File: src/rtl/multicycle_cu.sv
// Multi-cycle MIPS control unit: Moore FSM that sequences fetch, decode, execute, memory and write-back,
// waits on mem_ready with an optional timeout, and traps on illegal opcodes.
module multicycle_cu #(
    parameter int unsigned OPW     = 6,
    parameter int unsigned TIMEOUT = 0,
    parameter int unsigned CNT_W   = 32
) (
    input  logic             clk,
    input  logic             rst_n,
    input  logic [OPW-1:0]   opcode,
    input  logic             zero,
    input  logic             mem_ready,
    output logic             pc_en,
    output logic [1:0]       pc_src,
    output logic             ir_write,
    output logic             i_or_d,
    output logic             mem_read,
    output logic             mem_write,
    output logic             mem_to_reg,
    output logic             reg_dst,
    output logic             r31,
    output logic             write_pc,
    output logic             reg_write,
    output logic             alu_src_a,
    output logic [1:0]       alu_src_b,
    output logic [1:0]       alu_op,
    output logic             illegal,
    output logic             trap_cause,
    output logic             instr_done,
    output logic [CNT_W-1:0] instr_count
);

    localparam logic [OPW-1:0] OP_R    = OPW'(0);
    localparam logic [OPW-1:0] OP_LW   = OPW'(1);
    localparam logic [OPW-1:0] OP_SW   = OPW'(2);
    localparam logic [OPW-1:0] OP_ADDI = OPW'(3);
    localparam logic [OPW-1:0] OP_SLTI = OPW'(4);
    localparam logic [OPW-1:0] OP_J    = OPW'(5);
    localparam logic [OPW-1:0] OP_JAL  = OPW'(6);
    localparam logic [OPW-1:0] OP_JR   = OPW'(7);
    localparam logic [OPW-1:0] OP_BEQ  = OPW'(8);

    localparam int unsigned WW = (TIMEOUT > 1) ? $clog2(TIMEOUT) : 1;
    localparam logic [WW-1:0] LIMIT = WW'((TIMEOUT == 0) ? 0 : TIMEOUT - 1);

    typedef enum logic [3:0] {
        IDLE, FETCH, DECODE, EXEC_R, WB_R, ADDR, MEM_RD, WB_MEM,
        MEM_WR, EXEC_I, WB_I, BRANCH, JUMP, JAL, JR, TRAP
    } state_t;

    state_t        state, nxt;
    logic [WW-1:0] wait_cnt;
    logic          op_sw, op_slti;
    logic          tmo_hit, trap_tmo;
    logic          waiting;

    // The limit is reached in the cycle that would be the TIMEOUT-th miss; a ready in that cycle still wins.
    assign waiting = (state == FETCH) || (state == MEM_RD) || (state == MEM_WR);
    assign tmo_hit = (TIMEOUT != 0) && (wait_cnt == LIMIT) && !mem_ready;

    always_comb begin
        nxt        = state;
        trap_tmo   = 1'b0;
        pc_en      = 1'b0;
        pc_src     = 2'b00;
        ir_write   = 1'b0;
        i_or_d     = 1'b0;
        mem_read   = 1'b0;
        mem_write  = 1'b0;
        mem_to_reg = 1'b0;
        reg_dst    = 1'b0;
        r31        = 1'b0;
        write_pc   = 1'b0;
        reg_write  = 1'b0;
        alu_src_a  = 1'b0;
        alu_src_b  = 2'b00;
        alu_op     = 2'b00;
        illegal    = 1'b0;
        instr_done = 1'b0;
        case (state)
            IDLE: nxt = FETCH;
            FETCH: begin
                mem_read  = 1'b1;
                alu_src_b = 2'b01;
                alu_op    = 2'b01;
                if (mem_ready) begin
                    ir_write = 1'b1;
                    pc_en    = 1'b1;
                    nxt      = DECODE;
                end else if (tmo_hit) begin
                    nxt      = TRAP;
                    trap_tmo = 1'b1;
                end
            end
            DECODE: begin
                alu_src_b = 2'b11;
                alu_op    = 2'b01;
                case (opcode)
                    OP_R:             nxt = EXEC_R;
                    OP_LW, OP_SW:     nxt = ADDR;
                    OP_ADDI, OP_SLTI: nxt = EXEC_I;
                    OP_BEQ:           nxt = BRANCH;
                    OP_J:             nxt = JUMP;
                    OP_JAL:           nxt = JAL;
                    OP_JR:            nxt = JR;
                    default:          nxt = TRAP;
                endcase
            end
            EXEC_R: begin
                alu_src_a = 1'b1;
                nxt       = WB_R;
            end
            WB_R: begin
                reg_write  = 1'b1;
                reg_dst    = 1'b1;
                instr_done = 1'b1;
                nxt        = FETCH;
            end
            ADDR: begin
                alu_src_a = 1'b1;
                alu_src_b = 2'b10;
                alu_op    = 2'b01;
                nxt       = op_sw ? MEM_WR : MEM_RD;
            end
            MEM_RD: begin
                mem_read = 1'b1;
                i_or_d   = 1'b1;
                if (mem_ready) begin
                    nxt = WB_MEM;
                end else if (tmo_hit) begin
                    nxt      = TRAP;
                    trap_tmo = 1'b1;
                end
            end
            WB_MEM: begin
                reg_write  = 1'b1;
                mem_to_reg = 1'b1;
                instr_done = 1'b1;
                nxt        = FETCH;
            end
            MEM_WR: begin
                mem_write = 1'b1;
                i_or_d    = 1'b1;
                if (mem_ready) begin
                    instr_done = 1'b1;
                    nxt        = FETCH;
                end else if (tmo_hit) begin
                    nxt      = TRAP;
                    trap_tmo = 1'b1;
                end
            end
            EXEC_I: begin
                alu_src_a = 1'b1;
                alu_src_b = 2'b10;
                alu_op    = op_slti ? 2'b11 : 2'b01;
                nxt       = WB_I;
            end
            WB_I: begin
                reg_write  = 1'b1;
                instr_done = 1'b1;
                nxt        = FETCH;
            end
            BRANCH: begin
                alu_src_a  = 1'b1;
                alu_op     = 2'b10;
                pc_src     = 2'b01;
                pc_en      = zero;
                instr_done = 1'b1;
                nxt        = FETCH;
            end
            JUMP: begin
                pc_en      = 1'b1;
                pc_src     = 2'b10;
                instr_done = 1'b1;
                nxt        = FETCH;
            end
            JAL: begin
                pc_en      = 1'b1;
                pc_src     = 2'b10;
                reg_write  = 1'b1;
                r31        = 1'b1;
                write_pc   = 1'b1;
                instr_done = 1'b1;
                nxt        = FETCH;
            end
            JR: begin
                pc_en      = 1'b1;
                pc_src     = 2'b11;
                instr_done = 1'b1;
                nxt        = FETCH;
            end
            TRAP: illegal = 1'b1;
            default: nxt = IDLE;
        endcase
    end

    always_ff @(posedge clk or negedge rst_n) begin
        if (!rst_n) begin
            state       <= IDLE;
            wait_cnt    <= '0;
            op_sw       <= 1'b0;
            op_slti     <= 1'b0;
            trap_cause  <= 1'b0;
            instr_count <= '0;
        end else begin
            state <= nxt;
            // Every exit from a wait state happens on mem_ready, so clearing on ready also clears on entry.
            if (waiting && !mem_ready) begin
                wait_cnt <= wait_cnt + 1'b1;
            end else begin
                wait_cnt <= '0;
            end
            if (state == DECODE) begin
                op_sw   <= (opcode == OP_SW);
                op_slti <= (opcode == OP_SLTI);
            end
            if (state != TRAP && nxt == TRAP) begin
                trap_cause <= trap_tmo;
            end
            if (instr_done) begin
                instr_count <= instr_count + 1'b1;
            end
        end
    end

endmodule
File: config.mk
export PLATFORM = ihp-sg13g2
export DESIGN_NAME = multicycle_cu
export DESIGN_NICKNAME = d
export VERILOG_FILES = /design/src/rtl/multicycle_cu.sv
export SDC_FILE = /design/constraint.sdc
export NUM_CORES = 1
export LEC_CHECK = 0
export ABC_AREA = 1
export BUFFER_PORTS_ARGS = -buffer_cell sg13g2_buf_4
export CORE_UTILIZATION = 47
export CTS_CLUSTER_SIZE = 4
export DETAILED_ROUTE_END_ITERATION = 6
export PLACE_DENSITY_LB_ADDON = 0.15
export SYNTH_ARGS = -nofsm -noshare
export SYNTH_HDL_FRONTEND = slang
export SYNTH_SLANG_ARGS = --single-unit
File: constraint.sdc
create_clock -name clk -period 1.6 [get_ports clk]
set_input_delay 0.24 -clock clk [delete_from_list [all_inputs] [get_ports clk]]
set_output_delay 0.24 -clock clk [all_outputs]
set_load 0.02 [all_outputs]
==> run_results.csv, run 1 <==
group,metric,value,unit
drt,drt_iter0_markers,88,
worst_setup_path,end_kind,"flop",
clocking,cts_sinks,38,
yosys,avgSynthCellArea,15.3,um^2
worst_setup_path,slowest_stage,"dfrbpq_2",
clocking,cts-root-buf,"buf_4",
final_layout,area_growth,37.1,%
sta,max_freq,615,MHz
worst_setup_path,critPathBufInv,2,
yosys,syn-num-nets,243,
clocking,clk_pin_slew,0.04,ns
drt,ant_nets,0,
clocking,tritoncts,"done",
grt,grt_overflow,0,
place,hpwl,5.63,mm
sta,fin_crit,1.63,ns
floorplan,io-pin-count,62,
yosys,syn_inst,233,
yosys,synth_area_leader_cell,"dfrbpq_1",
yosys,ys_ff_latch,38,
final_layout,fillerInstances,375,
pwr,total_power,0.00304,W
job,maxCapViolCount,0,
floorplan,die_height,122,um
min_path,hold-path-cell-count,3,
worst_setup_path,cpMostUsedCell,"nand4_1",
grt,grt_max_degree,9,
floorplan,core_area,7190,um^2
clocking,cts_buffer_depth,2,
yosys,synth_compound_area_share,7.34,%
floorplan,initial_core_util,49.5,%
yosys,synth_simple_gate_area_share,26.3,%
yosys,syn-cell-area,3560,um^2
pwr,clockPowerShare,15.3,%
outcome,violations,"negative setup slack",
yosys,synth-xor-area-share,7.75,%
pwr,power.leakage,175,nW
yosys,synth_comb_area_leader,"simple AND/OR/NAND/NOR gates",
worst_setup_path,cp_cell_sequence,"inv_4 > nor2_2 > nand2_2 > nor2b_2 > nor2_2 > nand2_2 > nand4_1 > nor3_2 > nand4_1 > nor3_2 > buf_1 > nand4_1 > nand2_1",
min_path,holdCritPathClass,"input port to flop",
sta,finClkSkew,0.00558,ns
worst_setup_path,arrival,1.73,ns
sta,report.final.slew_viol_count,0,
worst_setup_path,r2r_setup_slack,-0.03,ns
drt,drt-pass1-iter-count,4,
pwr,irDropWorstVdd,9.78,mV
worst_setup_path,cp.required,1.71,ns
worst_setup_path,r2r-start,"state[3]",
worst_setup_path,max_stage_delay,0.22,ns
sta,fin_crit_sh,102,%
grt,grt_pass1_vias,1840,
place,place.gp.congestion,0.524,
drt,viasPerCell,5.31,
sta,slew_headroom,87.9,%
final_layout,multi_input_area,1520,um^2
floorplan,rows,22,
clocking,clk-insertion-delay-late,0.23,ns
final_layout,final_nets,343,
sta,hold_violations,0,
min_path,holdCritStartpoint,"opcode[1]",
yosys,yosysSeqAreaShare,52.3,%
grt,grtUsageTotal,6.82,%
drt,drc,0,
final_layout,layout_common_cells,"buf_4, buf_1, dfrbpq_1, nor2_1, inv_1",
sta,worst_pin_slew,0.304,ns
sta,setup_ws,-0.0253,ns
grt,antenna_found_initial,0,
pwr,swShare,28.3,%
sta,fanout_violations,0,
pwr,cell_internal_pwr,0.00218,W
clocking,hold_buffers,0,
worst_setup_path,worst_path_dominant_cell_family,"simple AND/OR/NAND/NOR gates",
outcome,status,"finished, violations left",
worst_setup_path,reg2reg_depth,13,
yosys,synth_top_area_share,52.3,%
yosys,synth.distinct_cells,26,
drt,wl_per_cell,21.5,um
clocking,numCtsBuffers,9,
final_layout,design_area,4880,um^2
pwr,combPwrFrac,33.0,%
yosys,ys_warn_count,1,
yosys,synth_area_leaders,"dfrbpq_1, nor2_1, nand2_1",
worst_setup_path,reg2reg_to,"instr_count[27]",
pwr,pwr-share-seq,51.7,%
worst_setup_path,cp_num_cells,13,
sta,rsz0062_at_grt,"true",
worst_setup_path,cp_max_fo,4,
floorplan,die_area,14900,um^2
worst_setup_path,crit_type,"flop to flop",
yosys,muxShareOfSynthArea,0,%
min_path,worstHoldEndpoint,"op_sw",
final_layout,n_antenna_cell,0,
final_layout,final_common_cell,"buf_4",
grt,grt_pass1_wl,11.2,mm
place,post_dp_cell_area,4540,um^2
place,io_buffers,60,
drt,drt-total-wl,7.28,mm
floorplan,die_w,122,um
drt,vias,1795,
sta,setup_viol,2,
floorplan,n_tap_cell,0,
pwr,p_per_area,623,nW/um^2
final_layout,seq_area,1870,um^2
clocking,htree_num_levels,3,
final_layout,final_layout_size_suffix_gt1_share,30.5,%
worst_setup_path,worstSetupStartpointType,"flop",
pwr,switchingPower,0.000860,W
layout make-up:
class                      count  share of cell area, %
clock buffer                  14                   3.42
inverter                      35                   4.24
sequential                    38                   38.3
tie                            1                  0.149
clock inverter                 2                  0.223
multi-input combinational    157                   31.2
timing repair buffer          91                   22.5
worst max path at each step:
stage,start,endpoint,slack [ns]
after global routing,state[3],instr_count[27],-0.12
final,state[3],instr_count[27],-0.03
after floorplan,state[3],instr_count[26],-0.08
after CTS,state[1],instr_count[31],0.02
after detailed placement,state[1],instr_count[31],0.04
after global placement,state[1],instr_count[31],0.06
per-layer routing:
metal / up-vias / wire (um) / global-route usage (%)
Metal1: 983 / - / -
Metal2: 790 / 3980 / 16.8
Metal3: 22 / 3230 / 11.1
Metal4: 0 / 73 / 0
Metal5: - / 0 / 0
state kept, by name, summed over array words and instances, names as in the netlist:
name and count:
instr_count 32, state 4, op_slti 1, op_sw 1
power by group through the flow:
stage          sequential, W  clock [W]  combinational [W]
2_1_floorplan        0.00162          0           0.000474
3_3_place_gp         0.00158          0           0.000929
3_5_place_dp         0.00159          0           0.000934
4_1_cts              0.00157   0.000480           0.000940
5_1_grt              0.00159   0.000520            0.00110
6_report             0.00157   0.000466            0.00100
synth_stat cells:
library cell   n
nand4_1        9
nand2_2        5
and2_1         5
and3_1         1
dfrbpq_1      38
a221oi_1       1
tielo          1
inv_1         31
nand2b_1       2
nor2b_2        1
a22oi_1        1
nor2_1        37
xnor2_1        8
o21ai_1       13
buf_1          2
a21oi_1       13
nor4_1         1
nor2b_1        6
inv_4          1
nor3_1         2
nor2_2         3
inv_2          3
nand3_1        9
nor3_2         2
xor2_1        11
nand2_1       27
what timing repair did:
| action | in CTS | in global routing |
|---|---|---|
| setup endpoints to repair | 0 | 11 |
| resized for setup | 0 | 16 |
| setup buffers | 0 | 15 |
worst register-to-register path, stage delays in order, from the launching register on:
cell,delay [ns]
dfrbpq_2,0.22
inv_4,0.03
nor2_2,0.11
nand2_2,0.08
nor2b_2,0.07
nor2_2,0.04
nand2_2,0.04
nand4_1,0.17
nor3_2,0.14
nand4_1,0.18
nor3_2,0.16
buf_1,0.10
nand4_1,0.08
nand2_1,0.06
cell families (layout without fill, tap and decap cells):
| group | Yosys count | after routing |
|---|---|---|
| XOR/XNOR | 19 | 19 |
| AND/OR/NAND/NOR | 110 | 110 |
| flip-flops | 38 | 38 |
| AO/OA/AOI/OAI | 28 | 28 |
| other | 1 | 1 |
| buffers and inverters | 37 | 142 |
metrics by stage:
| step | hold WS [ns] | worst slack [ns] | utilization [%] | std cells | setup TNS, ns |
|---|---|---|---|---|---|
| 6_report | 0.211 | -0.0253 | 67.9 | 338 | -0.0298 |
| 3_3_place_gp | 0.272 | 0.0599 | 63.2 | 307 | 0 |
| 2_1_floorplan | 0.282 | -0.0847 | - | 233 | -0.184 |
| 3_5_place_dp | 0.275 | 0.0402 | 63.2 | 307 | 0 |
| 5_1_grt | 0.195 | -0.115 | 67.9 | 338 | -0.500 |
| 4_1_cts | 0.204 | 0.0220 | 65.7 | 323 | 0 |
No activity file was read; power rests on OpenSTA's default activity.
==> inputs of run 2 (changes only) <==
--- a/config.mk
+++ b/config.mk
@@ -7,6 +7,7 @@
 export LEC_CHECK = 0
 export ABC_AREA = 1
 export BUFFER_PORTS_ARGS = -buffer_cell sg13g2_buf_4
+export CORE_MARGIN = 22
 export CORE_UTILIZATION = 47
 export CTS_CLUSTER_SIZE = 4
 export DETAILED_ROUTE_END_ITERATION = 6
==> run 2 against run 1 <==
  * The flow now finishes without violations
  * Final area shrank 1.3%
  * Register-to-register slack better by 0.15 ns
  * Clock skew hardly changed
  * Power down 0.86%
  * Core utilization decreased by 1.3 points
  * Final cell count decreased by 1.8%
  * Clock-buffer cell count did not move
  * Worst setup slack better by 0.15 ns
  * Sequential share of layout area rose by 0.52 points
  * Largest cell class unchanged
  * Highest routed layer is now Metal5
==> run_results.csv, run 2 (synthesis gave the netlist of run 1 again) <==
group,metric,value,unit
final_layout,finalNonFillerCells,332,
final_layout,final_nets,337,
final_layout,largestRegisters,"instr_count (32), state (4)",
clocking,numCtsBuffers,9,
clocking,hold_buffers,0,
drt,viasPerCell,5.27,
worst_setup_path,cpMostUsedCell,"nand2_1",
floorplan,rows,22,
worst_setup_path,crit_start,"state[3]",
final_layout,multi_input_area,1500,um^2
clocking,clk-insertion-delay-late,0.22,ns
clocking,tritoncts,"done",
pwr,p_per_area,626,nW/um^2
drt,drt_iter0_markers,47,
worst_setup_path,cp_max_fo,6,
worst_setup_path,critPathBufInv,2,
floorplan,n_tap_cell,0,
drt,drt-metal2-wl,3.66,mm
place,io_buffers,60,
worst_setup_path,end_kind,"flop",
clocking,cts_sinks,38,
grt,grt_pass1_wl,10.9,mm
final_layout,layout_common_cells,"buf_4, dfrbpq_1, nor2_1, inv_1, buf_1",
sta,finClkSkew,0.00515,ns
grt,grt_overflow,0,
outcome,status,"completed",
pwr,power.leakage,184,nW
final_layout,fillerInstances,369,
floorplan,die_height,131,um
worst_setup_path,slowest_stage,"dfrbpq_2",
sta,fin_crit,1.47,ns
sta,report.final.slew_viol_count,0,
sta,setup_viol,0,
grt,grtUsageTotal,5.64,%
floorplan,io-pin-count,62,
pwr,irDropWorstVdd,3.73,mV
floorplan,die_area,17200,um^2
final_layout,seq_area,1870,um^2
worst_setup_path,cp_cell_sequence,"nand2_2 > inv_1 > nand2_1 > nand2_1 > nor2_2 > nand2_2 > buf_2 > and2_2 > nand3_1 > nor2b_1 > and2_1 > nand2_1 > xnor2_1",
floorplan,core_area,7220,um^2
floorplan,initial_core_util,49.2,%
drt,wl_metal4,16,um
place,hpwl,5.60,mm
clocking,cts-root-buf,"buf_4",
drt,ant_nets,0,
worst_setup_path,reg2reg_depth,13,
grt,antenna_found_initial,0,
drt,drt-pass1-iter-count,2,
worst_setup_path,max_stage_delay,0.22,ns
final_layout,largest_reg_flops,32,
final_layout,design_area,4810,um^2
place,post_dp_cell_area,4540,um^2
worst_setup_path,crit_type,"flop to flop",
worst_setup_path,arrival,1.58,ns
drt,vias,1751,
worst_setup_path,worstSetupStartpointType,"flop",
drt,wl_per_cell,20.8,um
drt,metal3_length,3.24,mm
clocking,htree_num_levels,3,
place,pre_cts_ws,0.0353,ns
worst_setup_path,reg2reg_to,"instr_count[31]",
pwr,total_power,0.00302,W
sta,worst_pin_slew,0.318,ns
final_layout,n_antenna_cell,0,
final_layout,final_layout_size_suffix_gt1_share,29.2,%
place,place_inst,307,
min_path,holdCritPathClass,"input port to asynchronous set/reset pin",
worst_setup_path,r2r-start,"state[3]",
final_layout,area_growth,35.3,%
grt,grt_max_degree,9,
worst_setup_path,r2r_setup_slack,0.13,ns
floorplan,die_w,131,um
final_layout,largest-register,"instr_count",
drt,drt-total-wl,6.92,mm
grt,grt_pass1_vias,1771,
worst_setup_path,worst_path_dominant_cell_family,"simple AND/OR/NAND/NOR gates",
clocking,cts_buffer_depth,2,
final_layout,final_common_cell,"buf_4",
drt,drc,0,
sta,setup_ws,0.127,ns
sta,hold_violations,0,
worst_setup_path,cp.required,1.71,ns
sta,holdWs,0.203,ns
place,place.gp.congestion,0.531,
sta,fin_crit_sh,92.1,%
sta,max_freq,679,MHz
clocking,clk_pin_slew,0.04,ns
sta,fanout_violations,0,
sta,rsz0062_at_grt,"true",
job,maxCapViolCount,0,
sta,slew_headroom,87.3,%
[run 2: changes by cell type in the layout (fill, tap and decap cells not counted), sizes merged]
cell / previous run / this run
buf: 105 / 99
[run 2: worst reg2reg max path, delay by kind of cell, from the launching register on]
family / cells / stage delay, ns
and+or+nand+nor: 10 / 0.86
DFF: 1 / 0.22
buffers and inverters: 2 / 0.17
xor gates and xnor gates: 1 / 0.09
[run 2: how the worst max path moves through the flow]
stage | cells past startpoint | slack [ns] | end
3_5_place_dp | 13 | 0.04 | instr_count[31]
2_1_floorplan | 12 | -0.08 | instr_count[26]
6_report | 13 | 0.13 | instr_count[31]
3_3_place_gp | 13 | 0.06 | instr_count[31]
5_1_grt | 13 | -0.03 | instr_count[27]
4_1_cts | 13 | 0.02 | instr_count[31]
[run 2: stage by stage]
step / setup TNS (ns) / utilization (%)
after detailed placement: 0 / 62.8
after CTS: 0 / 65.3
after global routing: -0.106 / 66.6
after floorplan: -0.184 / -
after global placement: 0 / 62.8
final: 0 / 66.6
[run 2: report_power, final]
part	internal (W)	switching [W]
registers	0.00149	0.0000785
clock network	0.000245	0.000218
logic	0.000443	0.000545
[run 2: layer usage]
layer	vias up	track usage, %	part of all wire (%)
Metal5	-	0	0.072
Metal4	2	0	0.23
Metal3	4	9.63	47
Metal2	781	13.4	53
Metal1	964	-	-
[run 2: what timing repair did]
| item | in CTS | in global routing |
|---|---|---|
| setup buffers | 0 | 9 |
| resized for setup | 0 | 10 |
| setup endpoints to repair | 0 | 10 |
[run 2: layout make-up]
type                    count  share of cell area (%)
repair buffers             85                    21.9
clock inverters             2                   0.226
flip-flops and latches     38                    38.8
multi-input cells         157                    31.2
inverters                  35                    4.26
clock buffers              14                    3.47
tie cells                   1                   0.151
==> inputs of run 3 (changes only) <==
--- a/config.mk
+++ b/config.mk
@@ -8,7 +8,7 @@
 export ABC_AREA = 1
 export BUFFER_PORTS_ARGS = -buffer_cell sg13g2_buf_4
 export CORE_MARGIN = 22
-export CORE_UTILIZATION = 47
+export CORE_UTILIZATION = 30
 export CTS_CLUSTER_SIZE = 4
 export DETAILED_ROUTE_END_ITERATION = 6
 export PLACE_DENSITY_LB_ADDON = 0.15
==> run 3 against run 2 <==
  * Hold slack got worse by 0.0055 ns
  * Flip-flop and latch count did not move
  * Clock power grew 0.9%
  * Fmax fell by 5.8%
  * Combinational power barely moved
  * Sequential share of layout area down 0.13 points
  * Sequential power is essentially flat
  * Register-to-register slack worse by 0.09 ns
  * Power rose by 0.52%
  * Global-route usage fell by 1.2 points
  * Largest power group unchanged
==> run_results.csv, run 3 (synthesis gave the netlist of run 1 again) <==
group,metric,value,unit
pwr,total_power,0.00303,W
worst_setup_path,crit_start,"state[3]",
drt,vias,1695,
sta,slew_headroom,87.2,%
grt,grt_max_degree,9,
pwr,p_per_area,628,nW/um^2
clocking,clk-insertion-delay-late,0.23,ns
pwr,power.leakage,444,nW
place,io_buffers,60,
place,hpwl,6.04,mm
grt,grt_pass1_wl,11.5,mm
sta,setup_tns,0,ns
floorplan,n_tap_cell,0,
place,post_dp_cell_area,4550,um^2
floorplan,core_area,11500,um^2
floorplan,die_height,153,um
final_layout,final_layout_size_suffix_gt1_share,30.0,%
clocking,clk_pin_slew,0.04,ns
drt,viasPerCell,5.09,
sta,worst_pin_slew,0.321,ns
worst_setup_path,reg2reg_depth,12,
grt,grtUsageTotal,4.47,%
final_layout,largest_reg_flops,32,
floorplan,die_area,23400,um^2
final_layout,post-route-util,42.1,%
place,place.gp.congestion,0.513,
sta,fin_crit_sh,97.7,%
drt,wl_per_cell,22.3,um
clocking,cts_buffer_depth,2,
final_layout,area_growth,35.7,%
final_layout,fillerInstances,727,
grt,grt_overflow,0,
sta,hold_violations,0,
sta,rsz0062_at_grt,"true",
drt,drt-total-wl,7.43,mm
floorplan,io-pin-count,62,
min_path,holdCritPathClass,"input port to flop",
floorplan,die_w,153,um
worst_setup_path,crit_type,"flop to flop",
grt,grtUsagemetal4,0,%
grt,grt_pass1_vias,1794,
final_layout,largestRegisters,"instr_count (32), state (4)",
final_layout,n_antenna_cell,0,
worst_setup_path,cp_max_fo,4,
worst_setup_path,slowest_stage,"dfrbpq_2",
worst_setup_path,reg2reg_to,"instr_count[25]",
sta,setup_viol,0,
worst_setup_path,cp_cell_sequence,"inv_4 > nor2_2 > nand2_1 > nand2_2 > nor2_2 > nand2_2 > nand4_1 > nor3_2 > nand4_1 > nor3_2 > buf_2 > xor2_1",
clocking,htree_num_levels,3,
final_layout,final_common_cell,"buf_4",
final_layout,layout_common_cells,"buf_4, dfrbpq_1, inv_1, nor2_1, buf_1",
worst_setup_path,r2r_setup_slack,0.04,ns
pwr,irDropWorstVdd,3.90,mV
clocking,cts_sinks,38,
final_layout,final_nets,338,
grt,grt.busiest_layer,"Metal2",
drt,drt_iter0_markers,56,
sta,finClkSkew,0.00556,ns
drt,drc,0,
final_layout,largest-register,"instr_count",
clocking,cts-root-buf,"buf_4",
floorplan,initial_core_util,31.0,%
drt,ant_nets,0,
floorplan,rows,28,
worst_setup_path,end_kind,"flop",
worst_setup_path,max_stage_delay,0.22,ns
worst_setup_path,worstSetupStartpointType,"flop",
final_layout,design_area,4830,um^2
sta,fin_crit,1.56,ns
final_layout,multi_input_area,1510,um^2
worst_setup_path,cp.required,1.70,ns
grt,antenna_found_initial,0,
clocking,numCtsBuffers,9,
sta,holdWs,0.197,ns
sta,max_freq,640,MHz
clocking,tritoncts,"done",
grt,use_metal3,7.76,%
drt,drt-pass1-iter-count,4,
job,maxCapViolCount,0,
grt,use_metal2,10.4,%
final_layout,seq_area,1870,um^2
clocking,hold_buffers,0,
outcome,status,"completed",
worst_setup_path,arrival,1.67,ns
sta,fanout_violations,0,
worst_setup_path,crit_end,"instr_count[25]",
worst_setup_path,r2r-start,"state[3]",
sta,report.final.slew_viol_count,0,
[run 3: changes by cell type in the layout (fill, tap and decap cells not counted)]
cell	change
nand2_2	+1
buf_2	+1
nor2_1	-1
nor2_2	+1
nand2_1	-1
[run 3: cell type report]
class,instances,share of cell area [%]
Multi-Input combinational cell,157,31.2
Clock inverter,2,0.225
Clock buffer,14,3.46
Timing Repair Buffer,86,22.0
Sequential cell,38,38.7
Tie cell,1,0.150
Inverter,35,4.24
[run 3: worst max-delay path: cells and delay by family (launching register included)]
kind | cells | cell delay, ns
xor+xnor | 1 | 0.09
buf+inv | 2 | 0.15
flops | 1 | 0.22
simple gates | 9 | 0.97
[run 3: worst min-delay path by stage]
stage | from | to | slack [ns] | depth (start not counted)
2_1_floorplan | op_slti | op_slti | 0.28 | 2
3_3_place_gp | instr_count[31] | instr_count[31] | 0.27 | 1
3_5_place_dp | instr_count[31] | instr_count[31] | 0.28 | 1
4_1_cts | opcode[1] | op_sw | 0.18 | 3
5_1_grt | opcode[1] | op_sw | 0.18 | 3
6_report | opcode[1] | op_sw | 0.20 | 3
[run 3: through the flow]
| step | setup WS [ns] | instances |
|---|---|---|
| finish | 0.0370 | 333 |
| CTS | 0.0262 | 324 |
| global route | -0.0874 | 333 |
| floorplan | -0.0847 | 233 |
| detailed placement | 0.0408 | 308 |
| global placement | 0.0494 | 308 |
[run 3: timing repair]
item | in CTS | in global routing
gates resized for setup | 0 | 13
endpoints found under the setup margin | 0 | 9
setup buffers | 0 | 10
[run 3: report_power, final]
part	internal (W)	switching [W]	total, W
Sequential	0.00149	0.0000763	0.00156
Combinational	0.000445	0.000557	0.00100
Clock	0.000245	0.000221	0.000466
Total	0.00218	0.000854	0.00303
[run 3: layer usage]
metal	routed length [um]	share of wire, %
Metal2	4060	55
Metal5	0	0
Metal4	36	0.48
Metal3	3330	45
